File: src/rtl/usb_rx_nrzi_unstuff_if.sv
// Receive-side bundle: recovered line bit in, framed byte stream out.
// err_count is present only when USB_RX_ERR_CNT_EN is defined.
interface usb_rx_nrzi_unstuff_if;
  logic       data_in;
  logic       rx_active;
  logic [7:0] rx_data;
  logic       rx_valid;
  logic       rx_eop;
  logic       rx_error;
`ifdef USB_RX_ERR_CNT_EN
  logic [7:0] err_count;

  modport slave  (input data_in, output rx_active, rx_data, rx_valid, rx_eop, rx_error, err_count);
  modport master (output data_in, input rx_active, rx_data, rx_valid, rx_eop, rx_error, err_count);
`else
  modport slave  (input data_in, output rx_active, rx_data, rx_valid, rx_eop, rx_error);
  modport master (output data_in, input rx_active, rx_data, rx_valid, rx_eop, rx_error);
`endif
endinterface

File: src/rtl/usb_rx_nrzi_unstuff.sv
// HS receive stage: NRZI decode, SYNC hunt, bit-unstuff, LSB-first byte assembly, EOP/error.
// Optional stuff-error counter enabled by defining USB_RX_ERR_CNT_EN.
module usb_rx_nrzi_unstuff #(
  parameter int unsigned SYNC_MIN = 12
) (
  input  logic                 clock_480,
  input  logic                 reset,
  usb_rx_nrzi_unstuff_if.slave bus
);

  typedef enum logic {HUNT, RECV} state_e;

  localparam logic [5:0] SyncMin = 6'(SYNC_MIN);

  state_e     state_q, state_d;
  logic       in_q, in_qq;
  logic [2:0] ones_cnt_q, ones_cnt_d;
  logic [5:0] zero_cnt_q, zero_cnt_d;
  logic [2:0] bit_cnt_q, bit_cnt_d;
  logic [7:0] shreg_q, shreg_d;
  logic [7:0] rx_data_q, rx_data_d;
  logic       rx_active_q, rx_active_d;
  logic       rx_valid_q, rx_valid_d;
  logic       rx_eop_q, rx_eop_d;
  logic       rx_error_q, rx_error_d;
  logic       d;

  // No line transition decodes as 1, a transition as 0.
  assign d = ~(in_q ^ in_qq);

  always_ff @(posedge clock_480) begin
    if (reset) begin
      in_q        <= 1'b1;
      in_qq       <= 1'b1;
      state_q     <= HUNT;
      ones_cnt_q  <= '0;
      zero_cnt_q  <= '0;
      bit_cnt_q   <= '0;
      shreg_q     <= '0;
      rx_data_q   <= '0;
      rx_active_q <= 1'b0;
      rx_valid_q  <= 1'b0;
      rx_eop_q    <= 1'b0;
      rx_error_q  <= 1'b0;
    end else begin
      in_q        <= bus.data_in;
      in_qq       <= in_q;
      state_q     <= state_d;
      ones_cnt_q  <= ones_cnt_d;
      zero_cnt_q  <= zero_cnt_d;
      bit_cnt_q   <= bit_cnt_d;
      shreg_q     <= shreg_d;
      rx_data_q   <= rx_data_d;
      rx_active_q <= rx_active_d;
      rx_valid_q  <= rx_valid_d;
      rx_eop_q    <= rx_eop_d;
      rx_error_q  <= rx_error_d;
    end
  end

  always_comb begin
    state_d     = state_q;
    zero_cnt_d  = zero_cnt_q;
    bit_cnt_d   = bit_cnt_q;
    shreg_d     = shreg_q;
    rx_data_d   = rx_data_q;
    rx_active_d = rx_active_q;
    rx_valid_d  = 1'b0;
    rx_eop_d    = 1'b0;
    rx_error_d  = 1'b0;

    if (!d) begin
      ones_cnt_d = '0;
    end else if (ones_cnt_q != 3'd7) begin
      ones_cnt_d = ones_cnt_q + 3'd1;
    end else begin
      ones_cnt_d = ones_cnt_q;
    end

    case (state_q)
      HUNT: begin
        if (!d) begin
          if (zero_cnt_q != 6'd63) zero_cnt_d = zero_cnt_q + 6'd1;
        end else if (zero_cnt_q >= SyncMin) begin
          state_d     = RECV;
          bit_cnt_d   = '0;
          ones_cnt_d  = '0;
          zero_cnt_d  = '0;
          rx_active_d = 1'b1;
        end else begin
          zero_cnt_d = '0;
        end
      end
      RECV: begin
        // A seventh consecutive one is the EOP; it is clean only when 7 bits are pending.
        if (ones_cnt_q == 3'd6 && d) begin
          state_d     = HUNT;
          rx_active_d = 1'b0;
          rx_eop_d    = 1'b1;
          rx_error_d  = (bit_cnt_q != 3'd7);
          zero_cnt_d  = '0;
          bit_cnt_d   = '0;
        end else if (ones_cnt_q != 3'd6) begin
          shreg_d = {d, shreg_q[7:1]};
          if (bit_cnt_q == 3'd7) begin
            rx_data_d  = {d, shreg_q[7:1]};
            rx_valid_d = 1'b1;
            bit_cnt_d  = '0;
          end else begin
            bit_cnt_d = bit_cnt_q + 3'd1;
          end
        end
      end
      default: state_d = HUNT;
    endcase
  end

  assign bus.rx_active = rx_active_q;
  assign bus.rx_data   = rx_data_q;
  assign bus.rx_valid  = rx_valid_q;
  assign bus.rx_eop    = rx_eop_q;
  assign bus.rx_error  = rx_error_q;

`ifdef USB_RX_ERR_CNT_EN
  logic [7:0] err_count_q;

  always_ff @(posedge clock_480) begin
    if (reset) begin
      err_count_q <= '0;
    end else if (rx_error_d && err_count_q != 8'hFF) begin
      err_count_q <= err_count_q + 8'd1;
    end
  end

  assign bus.err_count = err_count_q;
`endif

endmodule
File: src/flat_wrapper.sv
// flat-port wrapper written by rule: the top's interface ports become plain ports
module usb_rx_nrzi_unstuff_flat 
#(
  parameter int unsigned SYNC_MIN = 12
)
  (clock_480, reset, bus_data_in, bus_rx_active, bus_rx_data, bus_rx_valid, bus_rx_eop, bus_rx_error);
  usb_rx_nrzi_unstuff_if bus_i ();
  input  logic clock_480;
  input  logic reset;
  input wire logic [$bits(bus_i.data_in)-1:0] bus_data_in;
  output wire logic [$bits(bus_i.rx_active)-1:0] bus_rx_active;
  output wire logic [$bits(bus_i.rx_data)-1:0] bus_rx_data;
  output wire logic [$bits(bus_i.rx_valid)-1:0] bus_rx_valid;
  output wire logic [$bits(bus_i.rx_eop)-1:0] bus_rx_eop;
  output wire logic [$bits(bus_i.rx_error)-1:0] bus_rx_error;
  assign bus_i.data_in = bus_data_in;
  assign bus_rx_active = bus_i.rx_active;
  assign bus_rx_data = bus_i.rx_data;
  assign bus_rx_valid = bus_i.rx_valid;
  assign bus_rx_eop = bus_i.rx_eop;
  assign bus_rx_error = bus_i.rx_error;
  usb_rx_nrzi_unstuff #(.SYNC_MIN(SYNC_MIN)) u_core (.clock_480(clock_480), .reset(reset), .bus(bus_i));
endmodule
File: config.mk
export PLATFORM = asap7
export DESIGN_NAME = usb_rx_nrzi_unstuff_flat
export DESIGN_NICKNAME = d
export VERILOG_FILES = /design/src/rtl/usb_rx_nrzi_unstuff_if.sv /design/src/rtl/usb_rx_nrzi_unstuff.sv /design/src/flat_wrapper.sv
export SDC_FILE = /design/constraint.sdc
export NUM_CORES = 1
export LEC_CHECK = 0
export ABC_AREA = 1
export ABC_CLOCK_PERIOD_IN_PS = 195
export BUFFER_PORTS_ARGS = -buffer_cell BUFx4_ASAP7_75t_R
export CAP_MARGIN = 20
export CORE_ASPECT_RATIO = 0.75
export CORE_UTILIZATION = 52
export CORNER = BC
export DETAILED_ROUTE_END_ITERATION = 8
export HOLD_SLACK_MARGIN = 10.0
export PLACE_DENSITY = 0.79
export REMOVE_ABC_BUFFERS = 1
export SLEW_MARGIN = 25
export SYNTH_ARGS = -nofsm -noshare
export SYNTH_HDL_FRONTEND = slang
export SYNTH_SLANG_ARGS = --single-unit
File: constraint.sdc
# times in ps, capacitances in fF
create_clock -name clock_480 -period 195 [get_ports clock_480]
set_input_delay 39 -clock clock_480 [delete_from_list [all_inputs] [get_ports clock_480]]
set_output_delay 39 -clock clock_480 [all_outputs]
set_load 10 [all_outputs]
File: asap7_excerpts/config.mk
# From asap7/config.mk (excerpt)
# The design's config.mk overrides what is set with ?=.
export DONT_USE_CELLS          = *x1p*_ASAP7* *xp*_ASAP7*
export DONT_USE_CELLS          += SDF* ICG*
export IO_PLACER_H             ?= M4
export IO_PLACER_V             ?= M5
export PLACE_DENSITY ?= 0.60
export MIN_ROUTING_LAYER       ?= M2
export MIN_CLK_ROUTING_LAYER   ?= M4
export MAX_ROUTING_LAYER       ?= M7
File: asap7_excerpts/tech.lef
# From asap7/lef/asap7_tech_1x_201209.lef (excerpt)
LAYER M2
  TYPE ROUTING ;
  DIRECTION HORIZONTAL ;
  WIDTH 0.018 ;
  PITCH 0.045 0.036 ;
END M2
LAYER M3
  TYPE ROUTING ;
  DIRECTION VERTICAL ;
  PITCH 0.036 ;
  WIDTH 0.018 ;
END M3
LAYER M4
  TYPE ROUTING ;
  DIRECTION HORIZONTAL ;
  PITCH 0.048 ;
  WIDTH 0.024 ;
END M4
LAYER M5
  TYPE ROUTING ;
  DIRECTION VERTICAL ;
  PITCH 0.048 ;
  WIDTH 0.024 ;
END M5
LAYER M6
  TYPE ROUTING ;
  DIRECTION HORIZONTAL ;
  PITCH 0.064 ;
  WIDTH 0.032 ;
END M6
LAYER M7
  TYPE ROUTING ;
  DIRECTION VERTICAL ;
  PITCH 0.064 ;
  WIDTH 0.032 ;
  TYPE ROUTING ;
  DIRECTION VERTICAL ;
END M7
# From asap7/lef/asap7sc7p5t_28_R_1x_220121a.lef (excerpt)
SITE asap7sc7p5t
  CLASS CORE ;
  SIZE 0.054 BY 0.270 ;
END asap7sc7p5t
File: asap7_excerpts/setRC.tcl
# From asap7/setRC.tcl (excerpt)
# Resistance in kohm and capacitance in fF, per um of wire. Final timing uses extracted values instead.
set_layer_rc -layer M2 -resistance 4.62311E-02 -capacitance 1.84542E-01
set_layer_rc -layer M3 -resistance 3.63251E-02 -capacitance 1.53955E-01
set_layer_rc -layer M4 -resistance 2.03083E-02 -capacitance 1.89434E-01
set_layer_rc -layer M5 -resistance 1.93005E-02 -capacitance 1.71593E-01
set_layer_rc -layer M6 -resistance 1.18619E-02 -capacitance 1.76146E-01
set_layer_rc -layer M7 -resistance 1.25311E-02 -capacitance 1.47030E-01
set_wire_rc -signal -resistance 3.23151E-02 -capacitance 1.73323E-01
set_wire_rc -clock -resistance 5.13971E-02 -capacitance 1.44549E-01
File: asap7_excerpts/cells.lib
/* Excerpt of the cell library that the flow read, with its values unchanged. It holds, for a
   selection of cell families, the type with the most total area after synthesis of the first run.
   Some cells of the worst setup path after layout of the first run are included. Some of that
   path's arcs have their delay table, in full. Further tables are examples, with their first few
   index points only. All files have the units and conditions of the first. Everything else is left
   out. */
/* asap7/lib/NLDM/asap7sc7p5t_AO_RVT_FF_nldm_211120.lib.gz */
library (asap7sc7p5t_AO_RVT_FF_nldm_211120) {
  delay_model : table_lookup;
  capacitive_load_unit (1,ff);
  leakage_power_unit : "1pW";
  time_unit : "1ps";
  voltage_unit : "1V";
  input_threshold_pct_fall : 50;
  input_threshold_pct_rise : 50;
  nom_temperature : 0;
  nom_voltage : 0.77;
  output_threshold_pct_fall : 50;
  output_threshold_pct_rise : 50;
  slew_lower_threshold_pct_fall : 10;
  slew_lower_threshold_pct_rise : 10;
  slew_upper_threshold_pct_fall : 90;
  slew_upper_threshold_pct_rise : 90;
  operating_conditions (PVT_0P77V_0C) {
    process : 1;
    temperature : 0;
    voltage : 0.77;
  }
  lu_table_template (delay_template_7x7_x1) {
    variable_1 : input_net_transition;
    variable_2 : total_output_net_capacitance;
  }
  power_lut_template (power_template_7x7_x1) {
    variable_1 : input_transition_time;
    variable_2 : total_output_net_capacitance;
  }
  cell (AOI21x1_ASAP7_75t_R) {
    area : 0.11664;
    leakage_power () {
      value : 80.7926;
    }
    pin (Y) {
      direction : output;
      function : "(!A1 * !B) + (!A2 * !B)";
      timing () {
        related_pin : "A2";
        timing_sense : negative_unate;
        timing_type : combinational;
        cell_rise (delay_template_7x7_x1) {
          index_1 ("5, 10, 20, 40, 80, 160, 320");
          index_2 ("0.36, 0.72, 1.44, 2.88, 5.76, 11.52, 23.04");
          values ( \
            "6.61904, 7.57595, 9.43794, 13.1391, 20.4504, 35.0378, 64.2007", \
            "7.76555, 8.77546, 10.6628, 14.3608, 21.6687, 36.3202, 65.4578", \
            "9.39493, 10.5845, 12.7651, 16.7629, 24.143, 38.7732, 67.8957", \
            "11.7534, 13.1869, 15.8286, 20.4805, 28.7235, 43.594, 72.5818", \
            "15.2158, 17.0023, 20.3459, 26.1667, 36.0269, 52.7429, 82.5106", \
            "20.6427, 22.9044, 27.1395, 34.3163, 46.5634, 66.3428, 100.886", \
            "29.273, 32.1719, 37.6842, 47.0505, 62.379, 87.3435, 128.041" \
          );
        }
      }
      internal_power () {
        related_pin : "B";
        when : "(!A1 * !A2)";
        rise_power (power_template_7x7_x1) {
          index_1 ("5, 10");
          index_2 ("0.36, 0.72, 1.44");
          values ( \
            "0.3248, 0.329582, 0.334552", \
            "0.319334, 0.321987, 0.326667" \
          );
        }
      }
    }
    pin (A1) {
      direction : input;
      capacitance : 1.23979;
      rise_capacitance : 1.22328;
      fall_capacitance : 1.23979;
    }
    pin (A2) {
      direction : input;
      capacitance : 1.08977;
      rise_capacitance : 1.08884;
      fall_capacitance : 1.08977;
    }
    pin (B) {
      direction : input;
      capacitance : 1.24162;
      rise_capacitance : 1.24162;
      fall_capacitance : 1.23913;
    }
  }
}
/* asap7/lib/NLDM/asap7sc7p5t_INVBUF_RVT_FF_nldm_220122.lib.gz */
library (asap7sc7p5t_INVBUF_RVT_FF_nldm_211120) {
  cell (INVx1_ASAP7_75t_R) {
    area : 0.04374;
    leakage_power () {
      value : 32.6162;
    }
    pin (Y) {
      direction : output;
      function : "!A";
    }
    pin (A) {
      direction : input;
      capacitance : 0.683716;
      rise_capacitance : 0.683678;
      fall_capacitance : 0.683716;
    }
  }
}
/* asap7/lib/NLDM/asap7sc7p5t_OA_RVT_FF_nldm_211120.lib.gz */
library (asap7sc7p5t_OA_RVT_FF_nldm_211120) {
  lu_table_template (delay_template_7x7_x1) {
    variable_1 : input_net_transition;
    variable_2 : total_output_net_capacitance;
  }
  cell (OA21x2_ASAP7_75t_R) {
    area : 0.10206;
    leakage_power () {
      value : 118.393;
    }
    pin (Y) {
      direction : output;
      function : "(A1 * B) + (A2 * B)";
      timing () {
        related_pin : "A1";
        timing_sense : positive_unate;
        timing_type : combinational;
        cell_fall (delay_template_7x7_x1) {
          index_1 ("5, 10, 20, 40, 80, 160, 320");
          index_2 ("1.44, 2.88, 5.76, 11.52, 23.04, 46.08, 92.16");
          values ( \
            "16.9888, 19.4744, 23.5925, 30.8285, 44.4644, 71.2803, 124.764", \
            "18.0556, 20.5361, 24.6566, 31.9028, 45.534, 72.3642, 125.871", \
            "20.2547, 22.7275, 26.8179, 34.0033, 47.6281, 74.5127, 127.923", \
            "23.7309, 26.284, 30.5035, 37.8566, 51.5199, 78.3427, 131.831", \
            "29.0106, 31.7012, 36.047, 43.5237, 57.2979, 84.1206, 137.581", \
            "36.7434, 39.6477, 44.2654, 51.9074, 65.7758, 92.7177, 146.326", \
            "48.0763, 51.3305, 56.2412, 64.256, 78.4745, 105.434, 158.912" \
          );
        }
      }
    }
    pin (A1) {
      direction : input;
      capacitance : 0.618357;
      rise_capacitance : 0.61012;
      fall_capacitance : 0.618357;
    }
    pin (A2) {
      direction : input;
      capacitance : 0.64849;
      rise_capacitance : 0.64849;
      fall_capacitance : 0.648421;
    }
    pin (B) {
      direction : input;
      capacitance : 0.636321;
      rise_capacitance : 0.636321;
      fall_capacitance : 0.629252;
    }
  }
}
/* asap7/lib/NLDM/asap7sc7p5t_SIMPLE_RVT_FF_nldm_211120.lib.gz */
library (asap7sc7p5t_SIMPLE_RVT_FF_nldm_250407) {
  lu_table_template (delay_template_7x7) {
    variable_1 : input_net_transition;
    variable_2 : total_output_net_capacitance;
  }
  cell (NOR2x1_ASAP7_75t_R) {
    area : 0.08748;
    cell_leakage_power : 45.8729;
    leakage_power () {
      value : 45.8729;
    }
    pin (Y) {
      direction : output;
      function : "(!A * !B)";
    }
    pin (A) {
      direction : input;
      capacitance : 1.08944;
      rise_capacitance : 1.05275;
      fall_capacitance : 1.08944;
    }
    pin (B) {
      direction : input;
      capacitance : 1.10419;
      rise_capacitance : 1.10419;
      fall_capacitance : 1.10223;
    }
  }
  cell (NOR2x2_ASAP7_75t_R) {
    area : 0.1458;
    pin (Y) {
      direction : output;
      function : "(!A * !B)";
      timing () {
        related_pin : "A";
        timing_sense : negative_unate;
        timing_type : combinational;
        cell_fall (delay_template_7x7) {
          index_1 ("5, 10, 20, 40, 80, 160, 320");
          index_2 ("1.44, 2.88, 5.76, 11.52, 23.04, 46.08, 92.16");
          values ( \
            "6.93264, 8.73211, 12.1946, 18.9811, 32.4361, 59.2911, 112.931", \
            "8.44666, 10.2645, 13.7471, 20.5541, 34.041, 60.8854, 114.546", \
            "10.7156, 13.02, 16.8879, 23.7455, 37.2477, 64.1424, 117.774", \
            "13.7775, 16.8085, 21.8272, 29.9906, 43.7167, 70.5953, 124.258", \
            "17.9366, 21.8517, 28.4557, 39.1611, 55.9979, 83.5882, 137.283", \
            "23.6692, 28.6913, 37.2894, 51.4539, 73.5418, 107.884, 163.325", \
            "31.7071, 38.2692, 49.5177, 67.7089, 96.9505, 142.348, 211.687" \
          );
        }
      }
    }
    pin (A) {
      direction : input;
      capacitance : 2.10831;
      rise_capacitance : 2.03878;
      fall_capacitance : 2.10831;
    }
    pin (B) {
      direction : input;
      capacitance : 2.22658;
      rise_capacitance : 2.22658;
      fall_capacitance : 2.22236;
    }
  }
}
/* asap7/lib/NLDM/asap7sc7p5t_SEQ_RVT_FF_nldm_220123.lib */
library (asap7sc7p5t_SEQ_RVT_FF_nldm_220123) {
  power_lut_template (passive_power_template_7x1) {
    variable_1 : input_transition_time;
  }
  cell (DFFHQNx1_ASAP7_75t_R) {
    area : 0.2916;
    leakage_power () {
      value : 150.698;
    }
    pin (QN) {
      direction : output;
      function : "IQN";
    }
    pin (CLK) {
      direction : input;
      capacitance : 0.52201;
      rise_capacitance : 0.517449;
      fall_capacitance : 0.52201;
      internal_power () {
        when : "(!D * !QN)";
        fall_power (passive_power_template_7x1) {
          index_1 ("5, 10");
          values ( \
            "0.729938, 0.724046" \
          );
        }
      }
    }
    pin (D) {
      direction : input;
      capacitance : 0.62135;
      rise_capacitance : 0.62135;
      fall_capacitance : 0.619256;
    }
    ff (IQN,IQNN) {
      clocked_on : "CLK";
      next_state : "!D";
    }
  }
}
======== The excerpt's cells in the synthesized netlist of the first run ========
instances and area
  cell type         count  total area (sq um)
  DFFHQNx1          34     9.914
  AOI21x1           24     2.799
  OA21x2            14     1.429
  INVx1             32     1.400
  NOR2x1            15     1.312
  NOR2x2            2      0.292
  other types (19)  58     6.226
  total             179    23.372

======== Worst setup path after layout of the first run, arc by arc ========
Extracted parasitics: loads include the wires, and delays are computed at the effective capacitance, not at the whole load.
launch
  kind .................................... register to register
  clock arrival at the launching flip-flop .. 37.2 ps
arcs
  cell type  pins       edge in and out  wire delay to the input (ps)  input transition (ps)  load (fF)  arc delay (ps)
  DFFHQNx1   CLK -> QN  rise -> rise     0.0                           22.6                   4.09       50.8
  NOR2x2     A -> Y     rise -> fall     0.5                           33.9                   2.26       14.4
  AOI21x1    A2 -> Y    fall -> rise     0.2                           15.5                   7.38       26.8
  NAND2x2    B -> Y     rise -> fall     0.9                           50.7                   16.65      31.6
  AND2x2     A -> Y     fall -> fall     4.2                           53.6                   0.73       26.4
  OA21x2     A1 -> Y    fall -> fall     0.1                           7.1                    0.71       16.2
at the end point
  arrival time ............................ 209.3 ps
  required time ........................... 234.2 ps
  slack ................................... 24.9 ps

==> results of run 1 <==
flip-flops by register name, indices dropped and copies added, names as in the netlist:
name and flops:
u_core.bus.rx_eop 1, u_core.bus.rx_error 1, u_core.in_q 1, u_core.zero_cnt_q 6, u_core.bus.rx_valid 1, u_core.bus.rx_active 1
u_core.bit_cnt_q 3, u_core.ones_cnt_q 3, u_core.state_q 1, u_core.bus.rx_data 8, u_core.shreg_q 7, u_core.in_qq 1
cells by family (layout without fill, tap and decap cells):
family,Yosys count,in the layout,share of synthesized area
AOI/OAI and AO/OA,56,56,0.261
xor gates and xnor gates,5,5,0.0343
buffers and inverters,39,59,0.0867
DFF,34,34,0.424
and+or+nand+nor,45,45,0.194
worst max-delay path by stage:
stage                                    start                                  to  slack [ps]
2_1_floorplan  u_core.ones_cnt_q[1]$_SDFF_PP0_  u_core.bus.rx_data[1]$_SDFFE_PP0P_          16
3_3_place_gp   u_core.ones_cnt_q[0]$_SDFF_PP0_  u_core.bus.rx_data[6]$_SDFFE_PP0P_          29
3_5_place_dp   u_core.ones_cnt_q[1]$_SDFF_PP0_  u_core.bus.rx_data[6]$_SDFFE_PP0P_          24
4_1_cts        u_core.ones_cnt_q[1]$_SDFF_PP0_  u_core.bus.rx_data[6]$_SDFFE_PP0P_          27
5_1_grt        u_core.ones_cnt_q[0]$_SDFF_PP0_  u_core.bus.rx_data[6]$_SDFFE_PP0P_          20
6_report       u_core.ones_cnt_q[1]$_SDFF_PP0_  u_core.bus.rx_data[6]$_SDFFE_PP0P_          25
critical path, delay by kind of cell (launching register included):
family,cells,cell delay [ps]
AO/OA/AOI/OAI,2,43
flip-flops,1,51
AND/OR/NAND/NOR,3,72
where the power goes:
part | leakage (uW) | internal (uW) | switching [uW]
sequential | 0.00554 | 264 | 4.40
combinational | 0.0104 | 11.4 | 18.2
clock | 0.000571 | 79.8 | 92.7
total | 0.0165 | 356 | 115
synthesized netlist by cell type, drive strengths merged, types with 3 or more instances:
master and n:
NOR3 3, XOR2 4, INV 34, NOR2 17, AOI21 24, AO21 8
DFFHQN 34, AND3 4, NAND2 13, OAI21 10, BUF 5, OA21 14
AND2 5
layout make-up:
class | instances | area [um2] | share of cell area
Sequential cell | 34 | 9.91 | 0.373
Clock buffer | 7 | 0.671 | 0.0252
Multi-Input combinational cell | 106 | 11.4 | 0.430
Clock inverter | 1 | 0.102 | 0.00384
Inverter | 34 | 1.53 | 0.0576
Tap cell | 42 | 1.22 | 0.0461
Timing Repair Buffer | 17 | 1.69 | 0.0637
layout by cell type (no fill, tap or decap), drive strengths merged:
cell type,n
NOR2,17
BUF,24
XOR2,4
AND2,5
AOI21,24
NAND3,1
XNOR2,1
OR2,1
OA21,14
NOR3,3
AO21,8
AND4,1
NAND2,13
AND3,4
OAI21,10
DFFHQN,34
INV,35
per-stage QoR:
step | total power, uW | util
2_1_floorplan | 300 | -
3_3_place_gp | 308 | 0.593
3_5_place_dp | 309 | 0.593
4_1_cts | 473 | 0.611
5_1_grt | 483 | 0.611
6_report | 471 | 0.611
per-layer routing:
metal,up-vias,global-route usage,share of wire
M1,601,-,-
M2,754,0.127,0.41
M3,52,0.120,0.48
M4,18,0.0198,0.067
M5,0,0.0352,0.040
M6,0,0,0
M7,-,0,0
==> summary.txt, run 1 <==
Timing
  • RSZ-0062 raised after global routing: false
  • Slew @ Worst Pin: 62.4 ps
  • Max-slew violations: 0
  • Final setup margin: 24.9 ps
  • Fmax: 5880 MHz
  • Worst hold margin: 18.3 ps
  • Setup TNS: 0 ps
  • Final Hold Vio Count: 0
  • Setup violations, final: 0
  • Worst rel slew slack: 0.805
  • Tmin final: 170 ps
  • Clock Skew: 3.27 ps
  • Fin crit share: 0.872

Hold path
  • Hold_sp: bus_data_in
  • Hold path depth: 2
  • Endpoint, Worst Hold: u_core.in_q$_SDFF_PP1_
  • Worst min path class: primary input to register

Setup path
  • CP Launch Type: register
  • Worst r2r src: u_core.ones_cnt_q[1]$_SDFF_PP0_
  • R2R depth: 5
  • Max FO, Critical Path: 17
  • FF-to-FF End: u_core.bus.rx_data[6]$_SDFFE_PP0P_
  • CP max stage delay: 51 ps
  • Sequence of cells on the critical path: NOR2x2 > AOI21x1 > NAND2x2 > AND2x2 > OA21x2
  • Slowest cell on the critical path: DFFHQNx1
  • Critical Path AT: 209 ps
  • R2r setup slk: 25 ps
  • Setup crit end kind: register
  • Kind of critical path: register to register
  • CP required: 234 ps

Layout
  • Syn-to-layout area delta: 13.7%
  • Final Cell Area: 26.6 um2
  • # fillers: 224
  • Filler-free cell count of the finished design: 241
  • # nets final: 201
  • ANT cells: 0
  • Layout cell share with drive strength beyond 1: 0.281

Clock tree
  • Post-CTS sizing: 0
  • Clock Root Buffer: BUFx2
  • Num Clock Sinks: 34
  • Max clock buf depth: 2
  • Num CTS Buffers: 5
  • CTS tree: done
  • Clock network latency to the later pin of the worst-skew pair: 38 ps
  • H-tree depth: 2
  • Hold-fix buffers, CTS: 0
  • CTS clk-pin slew, worst paths: 23 ps
  • Post-CTS setup buffers: 0

Route
  • DR vias/cell: 5.91
  • WL M2: 133 um
  • Final ANT Viol Nets: 0
  • Initial DRC count: 6
  • First-pass detailed-route iteration total: 2
  • WL per Instance: 1.36 um
  • M4 wire length: 22 um
  • M3 WL: 158 um
  • Residual DRC: 0
  • Routed vias: 1425
  • Routed WL: 328 um

Synthesis
  • Synthesis-stage register bit count: 34
  • Largest area contributor in the netlist: DFFHQNx1
  • Post-synth ARST share: 0
  • Avg Cell Area, Syn: 0.131 um2
  • Ys flop type: DFFHQNx1
  • Cell Area, Synth: 23.4 um2
  • Share of the synthesized area in the top cell type: 0.424
  • Synth Instances: 179
  • Sequential area share after synthesis: 0.424
  • Count of cell types in the netlist: 25
  • Synth Warn #: 1
  • Synth top area cells: DFFHQNx1, AOI21x1, OA21x2

Global route
  • Largest net degree at the start of global routing: 21
  • Global-route wire length before repair: 593 um
  • GRT overflow: 0
  • Vias in the first global route: 1435
  • Total track usage: 0.0613

Placement
  • Cell count after placement: 233
  • DP HPWL: 258 um
  • Cell Area, Placed: 25.8 um2
  • Pre-CTS setup slack: 24.4 ps
  • GPL Wtd Cong: 0.490
  • Port Buf Inserts: 14

Die
  • Die X: 9.74 um
  • CORE AREA: 43.5 um2
  • Rows: 21
  • Die height: 7.81 um
  • Initial core utilization: 0.538
  • Die ar.: 76.0 um2
  • I/O pins: 15

Outcome
  • Outcome: finished, final reports clean

Pwr
  • Lkg Pwr: 0.0165 uW
  • Worst IR Drop VDD: 4.88 mV
  • PwrDens: 17700 mW/mm2

Run
  • Max_cap viols: 0
Power figures use the tool's default switching activity.
==> run 2, diff against run 1 <==
==> constraint.sdc (replaced) <==
# times in ps, capacitances in fF
create_clock -name clock_480 -period 195 [get_ports clock_480]
set_input_delay 19.5 -clock clock_480 [delete_from_list [all_inputs] [get_ports clock_480]]
set_output_delay 19.5 -clock clock_480 [all_outputs]
set_load 10 [all_outputs]
==> run 2 against run 1 <==
- sequential cell count unchanged
- critical path depth unchanged
- die area unchanged
- largest cell class unchanged
- largest power group unchanged
==> summary.txt, run 2 (same netlist as run 1, synthesis figures left out) <==
Global route
  • Largest net degree at the start of global routing: 21 (unchanged)
  • Total track usage: 0.0636 (+0.00237)
  • Vias in the first global route: 1441 (+0.42%)
  • Global-route wire length before repair: 617 um (+4.0%)
  • GRT overflow: 0 (unchanged)

Placement
  • Cell Area, Placed: 25.7 um2 (-0.34%)
  • Pre-CTS setup slack: 24.7 ps (+0.298 ps)
  • GPL Wtd Cong: 0.493 (+0.78%)
  • DP HPWL: 260 um (+1.1%)
  • Port Buf Inserts: 14 (unchanged)
  • Cell count after placement: 232 (-0.43%)

Die
  • CORE AREA: 43.5 um2 (unchanged)
  • Die X: 9.74 um (unchanged)
  • I/O pins: 15 (unchanged)
  • Die height: 7.81 um (unchanged)
  • Rows: 21 (unchanged)
  • Die ar.: 76.0 um2 (unchanged)
  • Initial core utilization: 0.538 (unchanged)

Clock tree
  • Clock network latency to the later pin of the worst-skew pair: 37 ps (about the same)
  • CTS tree: done
  • Clock Root Buffer: BUFx2
  • Num Clock Sinks: 34 (unchanged)
  • Post-CTS sizing: 0 (unchanged)
  • H-tree depth: 2 (unchanged)
  • Max clock buf depth: 2 (unchanged)
  • Num CTS Buffers: 5 (unchanged)
  • Post-CTS setup buffers: 0 (unchanged)
  • CTS clk-pin slew, worst paths: 23 ps (about the same)

Setup path
  • Family with the most delay on the worst path: simple AND/OR/NAND/NOR gates
  • CP required: 233 ps (about the same)
  • Critical Path AT: 206 ps (-3 ps)
  • Sequence of cells on the critical path: NOR2x2 > AOI21x1 > NAND2x2 > AND2x2 > OA21x2
  • Max FO, Critical Path: 17 (unchanged)
  • Kind of critical path: register to register
  • CP Launch Type: register
  • Slowest cell on the critical path: DFFHQNx1
  • Worst Path Buf+Inv: 0 (unchanged)
  • R2r setup slk: 27 ps (+2 ps)
  • CP max stage delay: 51 ps (about the same)
  • Setup crit end kind: register

Pwr
  • Combinational power share: 0.063 (about the same)
  • Worst IR Drop VDD: 4.67 mV (-4.2%)
  • Clock power share: 0.371 (+0.005)
  • Sw frac: 0.235 (-0.00994)
  • Flop pwr share: 0.565 (-0.006)
  • Pint: 364 uW (+2.3%)
  • Lkg Pwr: 0.0165 uW (+0.16%)
  • PwrDens: 17900 mW/mm2 (+0.69%)
  • Switch Pwr: 112 uW (-3.1%)

Layout
  • Area of the multi-input gates: 11.4 um2 (unchanged)
  • # nets final: 202 (+0.50%)
  • Max FFs per register: 8 (unchanged)
  • # fillers: 226 (+0.89%)
  • Syn-to-layout area delta: 14.0%
  • Most frequent cells in the layout: DFFHQNx1, INVx1, AOI21x1
  • ANT cells: 0 (unchanged)
  • Fin util: 0.613 (+0.00168)
  • Commonest non-fill, non-tap cell in the layout: DFFHQNx1
  • Final Cell Area: 26.6 um2 (+0.27%)
  • Filler-free cell count of the finished design: 242 (+0.41%)
  • Total area of sequential cells: 9.91 um2 (unchanged)
  • Layout cell share with drive strength beyond 1: 0.285 (+0.00359)

Timing
  • Fmax: 5950 MHz (+1.2%)
  • Clock Skew: 2.73 ps (-0.545 ps)
  • Setup TNS: 0 ps (unchanged)
  • Final Hold Vio Count: 0 (unchanged)
  • Tmin final: 168 ps (-2.04 ps)
  • Fin crit share: 0.862 (-0.0104)
  • Worst rel slew slack: 0.740 (-0.0653)
  • Slew @ Worst Pin: 83.2 ps (+20.9 ps)
  • RSZ-0062 raised after global routing: false
  • Max-slew violations: 0 (unchanged)
  • Final setup margin: 27.0 ps (+2.04 ps)
  • Setup violations, final: 0 (unchanged)

Route
  • Final ANT Viol Nets: 0 (unchanged)
  • Initial DRC count: 8 (+2)
  • DR vias/cell: 5.94 (+0.50%)
  • Routed vias: 1438 (+0.91%)
  • Routed WL: 346 um (+5.5%)
  • Residual DRC: 0 (unchanged)
  • WL per Instance: 1.43 um (+5.1%)
  • First-pass detailed-route iteration total: 2 (unchanged)

Hold path
  • Worst min path class: primary input to register

Run
  • Max_cap viols: 0 (unchanged)

Outcome
  • Outcome: finished, final reports clean
==> run 2: final cells by class <==
cell class                      instances  area share
Multi-Input combinational cell        106       0.429
Sequential cell                        34       0.372
Timing Repair Buffer                   18      0.0657
Clock buffer                            8      0.0296
Inverter                               34      0.0575
Tap cell                               42      0.0460
==> run 2: worst min-delay path, stage by stage <==
cell	delay, ps
BUFx4	15
BUFx3	26
AOI21x1	9
==> run 2: final timing paths <==
path,start,end,cells after the start
min reg2reg,u_core.shreg_q[5]$_SDFFE_PP0P_,u_core.shreg_q[5]$_SDFFE_PP0P_,1
max reg2reg,u_core.ones_cnt_q[1]$_SDFF_PP0_,u_core.bus.rx_data[6]$_SDFFE_PP0P_,5
min,reset,u_core.zero_cnt_q[2]$_SDFFE_PP0P_,3
max,u_core.ones_cnt_q[1]$_SDFF_PP0_,u_core.bus.rx_data[6]$_SDFFE_PP0P_,5
==> run 2: metrics by stage <==
step	hold WS [ps]	power [uW]
2_1_floorplan	14.2	300
3_3_place_gp	36.0	308
3_5_place_dp	36.3	309
4_1_cts	10.1	477
5_1_grt	19.2	487
6_report	20.4	476
==> run 2: what timing repair did <==
action / CTS / global route
endpoints found under the setup margin: 0 / 0
hold buffers: 1 / 1
hold endpoints to repair: 1 / 1
==> run 2: power groups by stage <==
stage                     registers [uW]  clock network [uW]  logic, uW
after global placement               279                   0       28.5
after global routing                 269                 187       31.4
after CTS                            269                 178       29.6
after detailed placement             280                   0       29.1
final                                269                 177       30.1
after floorplan                      279                   0       21.2
==> run 2: routing by layer <==
| layer | GRT usage | wire length (um) | vias to the layer above | part of all wire |
|---|---|---|---|---|
| M7 | 0 | 0 | - | 0 |
| M3 | 0.128 | 171 | 59 | 0.49 |
| M4 | 0.0214 | 21 | 17 | 0.061 |
| M5 | 0.0293 | 11 | 0 | 0.032 |
| M6 | 0 | 0 | 0 | 0 |
| M1 | - | - | 603 | - |
| M2 | 0.133 | 141 | 759 | 0.41 |
==> run 3, diff against run 2 <==
--- a/config.mk
+++ b/config.mk
@@ -6,15 +6,14 @@
 export NUM_CORES = 1
 export LEC_CHECK = 0
 export ABC_AREA = 1
-export ABC_CLOCK_PERIOD_IN_PS = 195
-export BUFFER_PORTS_ARGS = -buffer_cell BUFx4_ASAP7_75t_R
 export CAP_MARGIN = 20
 export CORE_ASPECT_RATIO = 0.75
 export CORE_UTILIZATION = 52
 export CORNER = BC
 export DETAILED_ROUTE_END_ITERATION = 8
+export DONT_BUFFER_PORTS = 1
 export HOLD_SLACK_MARGIN = 10.0
-export PLACE_DENSITY = 0.79
+export PLACE_DENSITY = 0.76
 export REMOVE_ABC_BUFFERS = 1
 export SLEW_MARGIN = 25
 export SYNTH_ARGS = -nofsm -noshare
==> run 3 against run 2 <==
- sequential share of layout area grew 2.0 points
- hold slack got worse by 5.8 ps
- sequential power hardly changed
- worst setup slack lost 2.7 ps
- clock-buffer cell count is the same
- die area did not move
- non-clock buffer count shrank 13
- register-to-register slack got worse by 3 ps
- critical path type unchanged
- highest routed layer unchanged
==> summary.txt, run 3 (same netlist as run 1, synthesis figures left out) <==
Global route
  • Largest net degree at the start of global routing: 22 (+4.8%)
  • Vias in the first global route: 1375 (-4.6%)
  • Total track usage: 0.0598 (-0.00383)
  • Global-route wire length before repair: 589 um (-4.5%)
  • GRT overflow: 0 (unchanged)

Route
  • WL per Instance: 1.42 um (-0.43%)
  • Final ANT Viol Nets: 0 (unchanged)
  • Routed vias: 1380 (-4.0%)
  • M3 WL: 154 um (-9.9%)
  • First-pass detailed-route iteration total: 2 (unchanged)
  • Residual DRC: 0 (unchanged)
  • M4 wire length: 19 um (-9.5%)
  • WL M2: 139 um (-1.4%)
  • DR vias/cell: 6.03 (+1.4%)
  • Routed WL: 326 um (-5.8%)
  • Initial DRC count: 33 (+25)

Clock tree
  • Clock network latency to the later pin of the worst-skew pair: 38 ps (about the same)
  • Max clock buf depth: 2 (unchanged)
  • CTS tree: done
  • CTS clk-pin slew, worst paths: 23 ps (about the same)
  • Num Clock Sinks: 34 (unchanged)
  • H-tree depth: 2 (unchanged)
  • Clock Root Buffer: BUFx2
  • Post-CTS sizing: 0 (unchanged)
  • Num CTS Buffers: 5 (unchanged)

Setup path
  • Kind of critical path: register to register
  • Worst Path Buf+Inv: 0 (unchanged)
  • Max FO, Critical Path: 17 (unchanged)
  • CP Launch Type: register
  • Family with the most delay on the worst path: simple AND/OR/NAND/NOR gates
  • CP required: 234 ps (about the same)
  • Critical Path AT: 209 ps (+3 ps)
  • CP max stage delay: 51 ps (about the same)
  • R2R depth: 5 (unchanged)
  • Slowest cell on the critical path: DFFHQNx1
  • Cell depth of the worst setup path: 5 (unchanged)
  • Setup crit end kind: register
  • Sequence of cells on the critical path: NOR2x2 > AOI21x1 > NAND2x2 > AND2x2 > OA21x2

Timing
  • Tmin final: 171 ps (+2.71 ps)
  • RSZ-0062 raised after global routing: false
  • Setup violations, final: 0 (unchanged)
  • Setup TNS: 0 ps (unchanged)
  • Max-slew violations: 0 (unchanged)
  • Clock Skew: 3.19 ps (+0.459 ps)
  • Worst rel slew slack: 0.725 (-0.0146)
  • Fmax: 5860 MHz (-1.6%)
  • Slew @ Worst Pin: 87.9 ps (+4.68 ps)
  • Final setup margin: 24.3 ps (-2.71 ps)
  • Fin crit share: 0.876 (+0.0139)
  • Final Hold Vio Count: 0 (unchanged)

Die
  • I/O pins: 15 (unchanged)
  • Rows: 21 (unchanged)
  • Die ar.: 76.0 um2 (unchanged)
  • Die height: 7.81 um (unchanged)
  • Initial core utilization: 0.538 (unchanged)
  • Die X: 9.74 um (unchanged)
  • CORE AREA: 43.5 um2 (unchanged)

Pwr
  • Worst IR Drop VDD: 4.51 mV (-3.5%)
  • Overall power: 472 uW (-0.66%)
  • PwrDens: 18700 mW/mm2 (+4.7%)
  • Lkg Pwr: 0.0151 uW (-8.5%)

Layout
  • Syn-to-layout area delta: 8.11%
  • Most frequent cells in the layout: DFFHQNx1, INVx1, AOI21x1
  • Layout cell share with drive strength beyond 1: 0.235 (-0.0497)
  • Area of the multi-input gates: 11.4 um2 (unchanged)
  • # fillers: 229 (+1.3%)
  • Total area of sequential cells: 9.91 um2 (unchanged)
  • Commonest non-fill, non-tap cell in the layout: DFFHQNx1
  • Max FFs per register: 8 (unchanged)
  • ANT cells: 0 (unchanged)
  • # nets final: 189 (-6.4%)

Outcome
  • Outcome: finished, final reports clean

Placement
  • Pre-CTS setup slack: 21.6 ps (-3.11 ps)
  • Port Buf Inserts: 0 (-14)
  • DP HPWL: 252 um (-3.4%)
  • GPL Wtd Cong: 0.499 (+1.2%)

Hold path
  • Worst min path class: primary input to register
  • Hold path depth: 2 (-1)

Run
  • Max_cap viols: 0 (unchanged)
run 3: cell count changes in the layout (fill, tap and decap cells not counted), sizes merged:
cell,before,now
BUF,26,13
run 3: layer usage:
layer	global-route usage	share of wire	vias to the layer above
M4	0.0209	0.058	14
M1	-	-	577
M7	0	0	-
M6	0	0	0
M5	0.0264	0.040	0
M2	0.130	0.43	749
M3	0.116	0.47	40
run 3: final timing paths:
path                                                 startpoint                            endpoint  slack, ps
worst min-delay path                                      reset   u_core.zero_cnt_q[1]$_SDFFE_PP0P_         15
worst max register to register  u_core.ones_cnt_q[1]$_SDFF_PP0_  u_core.bus.rx_data[1]$_SDFFE_PP0P_         24
worst max-delay path            u_core.ones_cnt_q[1]$_SDFF_PP0_  u_core.bus.rx_data[1]$_SDFFE_PP0P_         24
worst min register to register   u_core.shreg_q[1]$_SDFFE_PP0P_      u_core.shreg_q[1]$_SDFFE_PP0P_         37
run 3: per-stage QoR:
stage / hold WS [ps] / util / area (um2) / std cells
finish: 14.7 / 0.581 / 25.3 / 229
global route: 14.0 / 0.581 / 25.3 / 229
CTS: 13.2 / 0.581 / 25.3 / 229
detailed placement: 17.6 / 0.556 / 24.2 / 217
global placement: 16.9 / 0.556 / 24.2 / 217
floorplan: 14.2 / - / 22.9 / 174
run 3: final cells by class:
type                            count  area share
Timing Repair Buffer                5      0.0150
Multi-Input combinational cell    106       0.452
Sequential cell                    34       0.392
Clock buffer                        8      0.0312
Tap cell                           42      0.0485
Inverter                           34      0.0606
run 3: timing repair:
item / CTS / global route
hold buffers: 4 / 0
setup buffers: 0 / 0
setup endpoints to repair: 0 / 0
endpoints found under the hold margin: 21 / 0
run 3: power by group:
part           internal [uW]  switching [uW]
registers                264            4.34
clock network           87.7            87.2
logic                   10.7            18.0
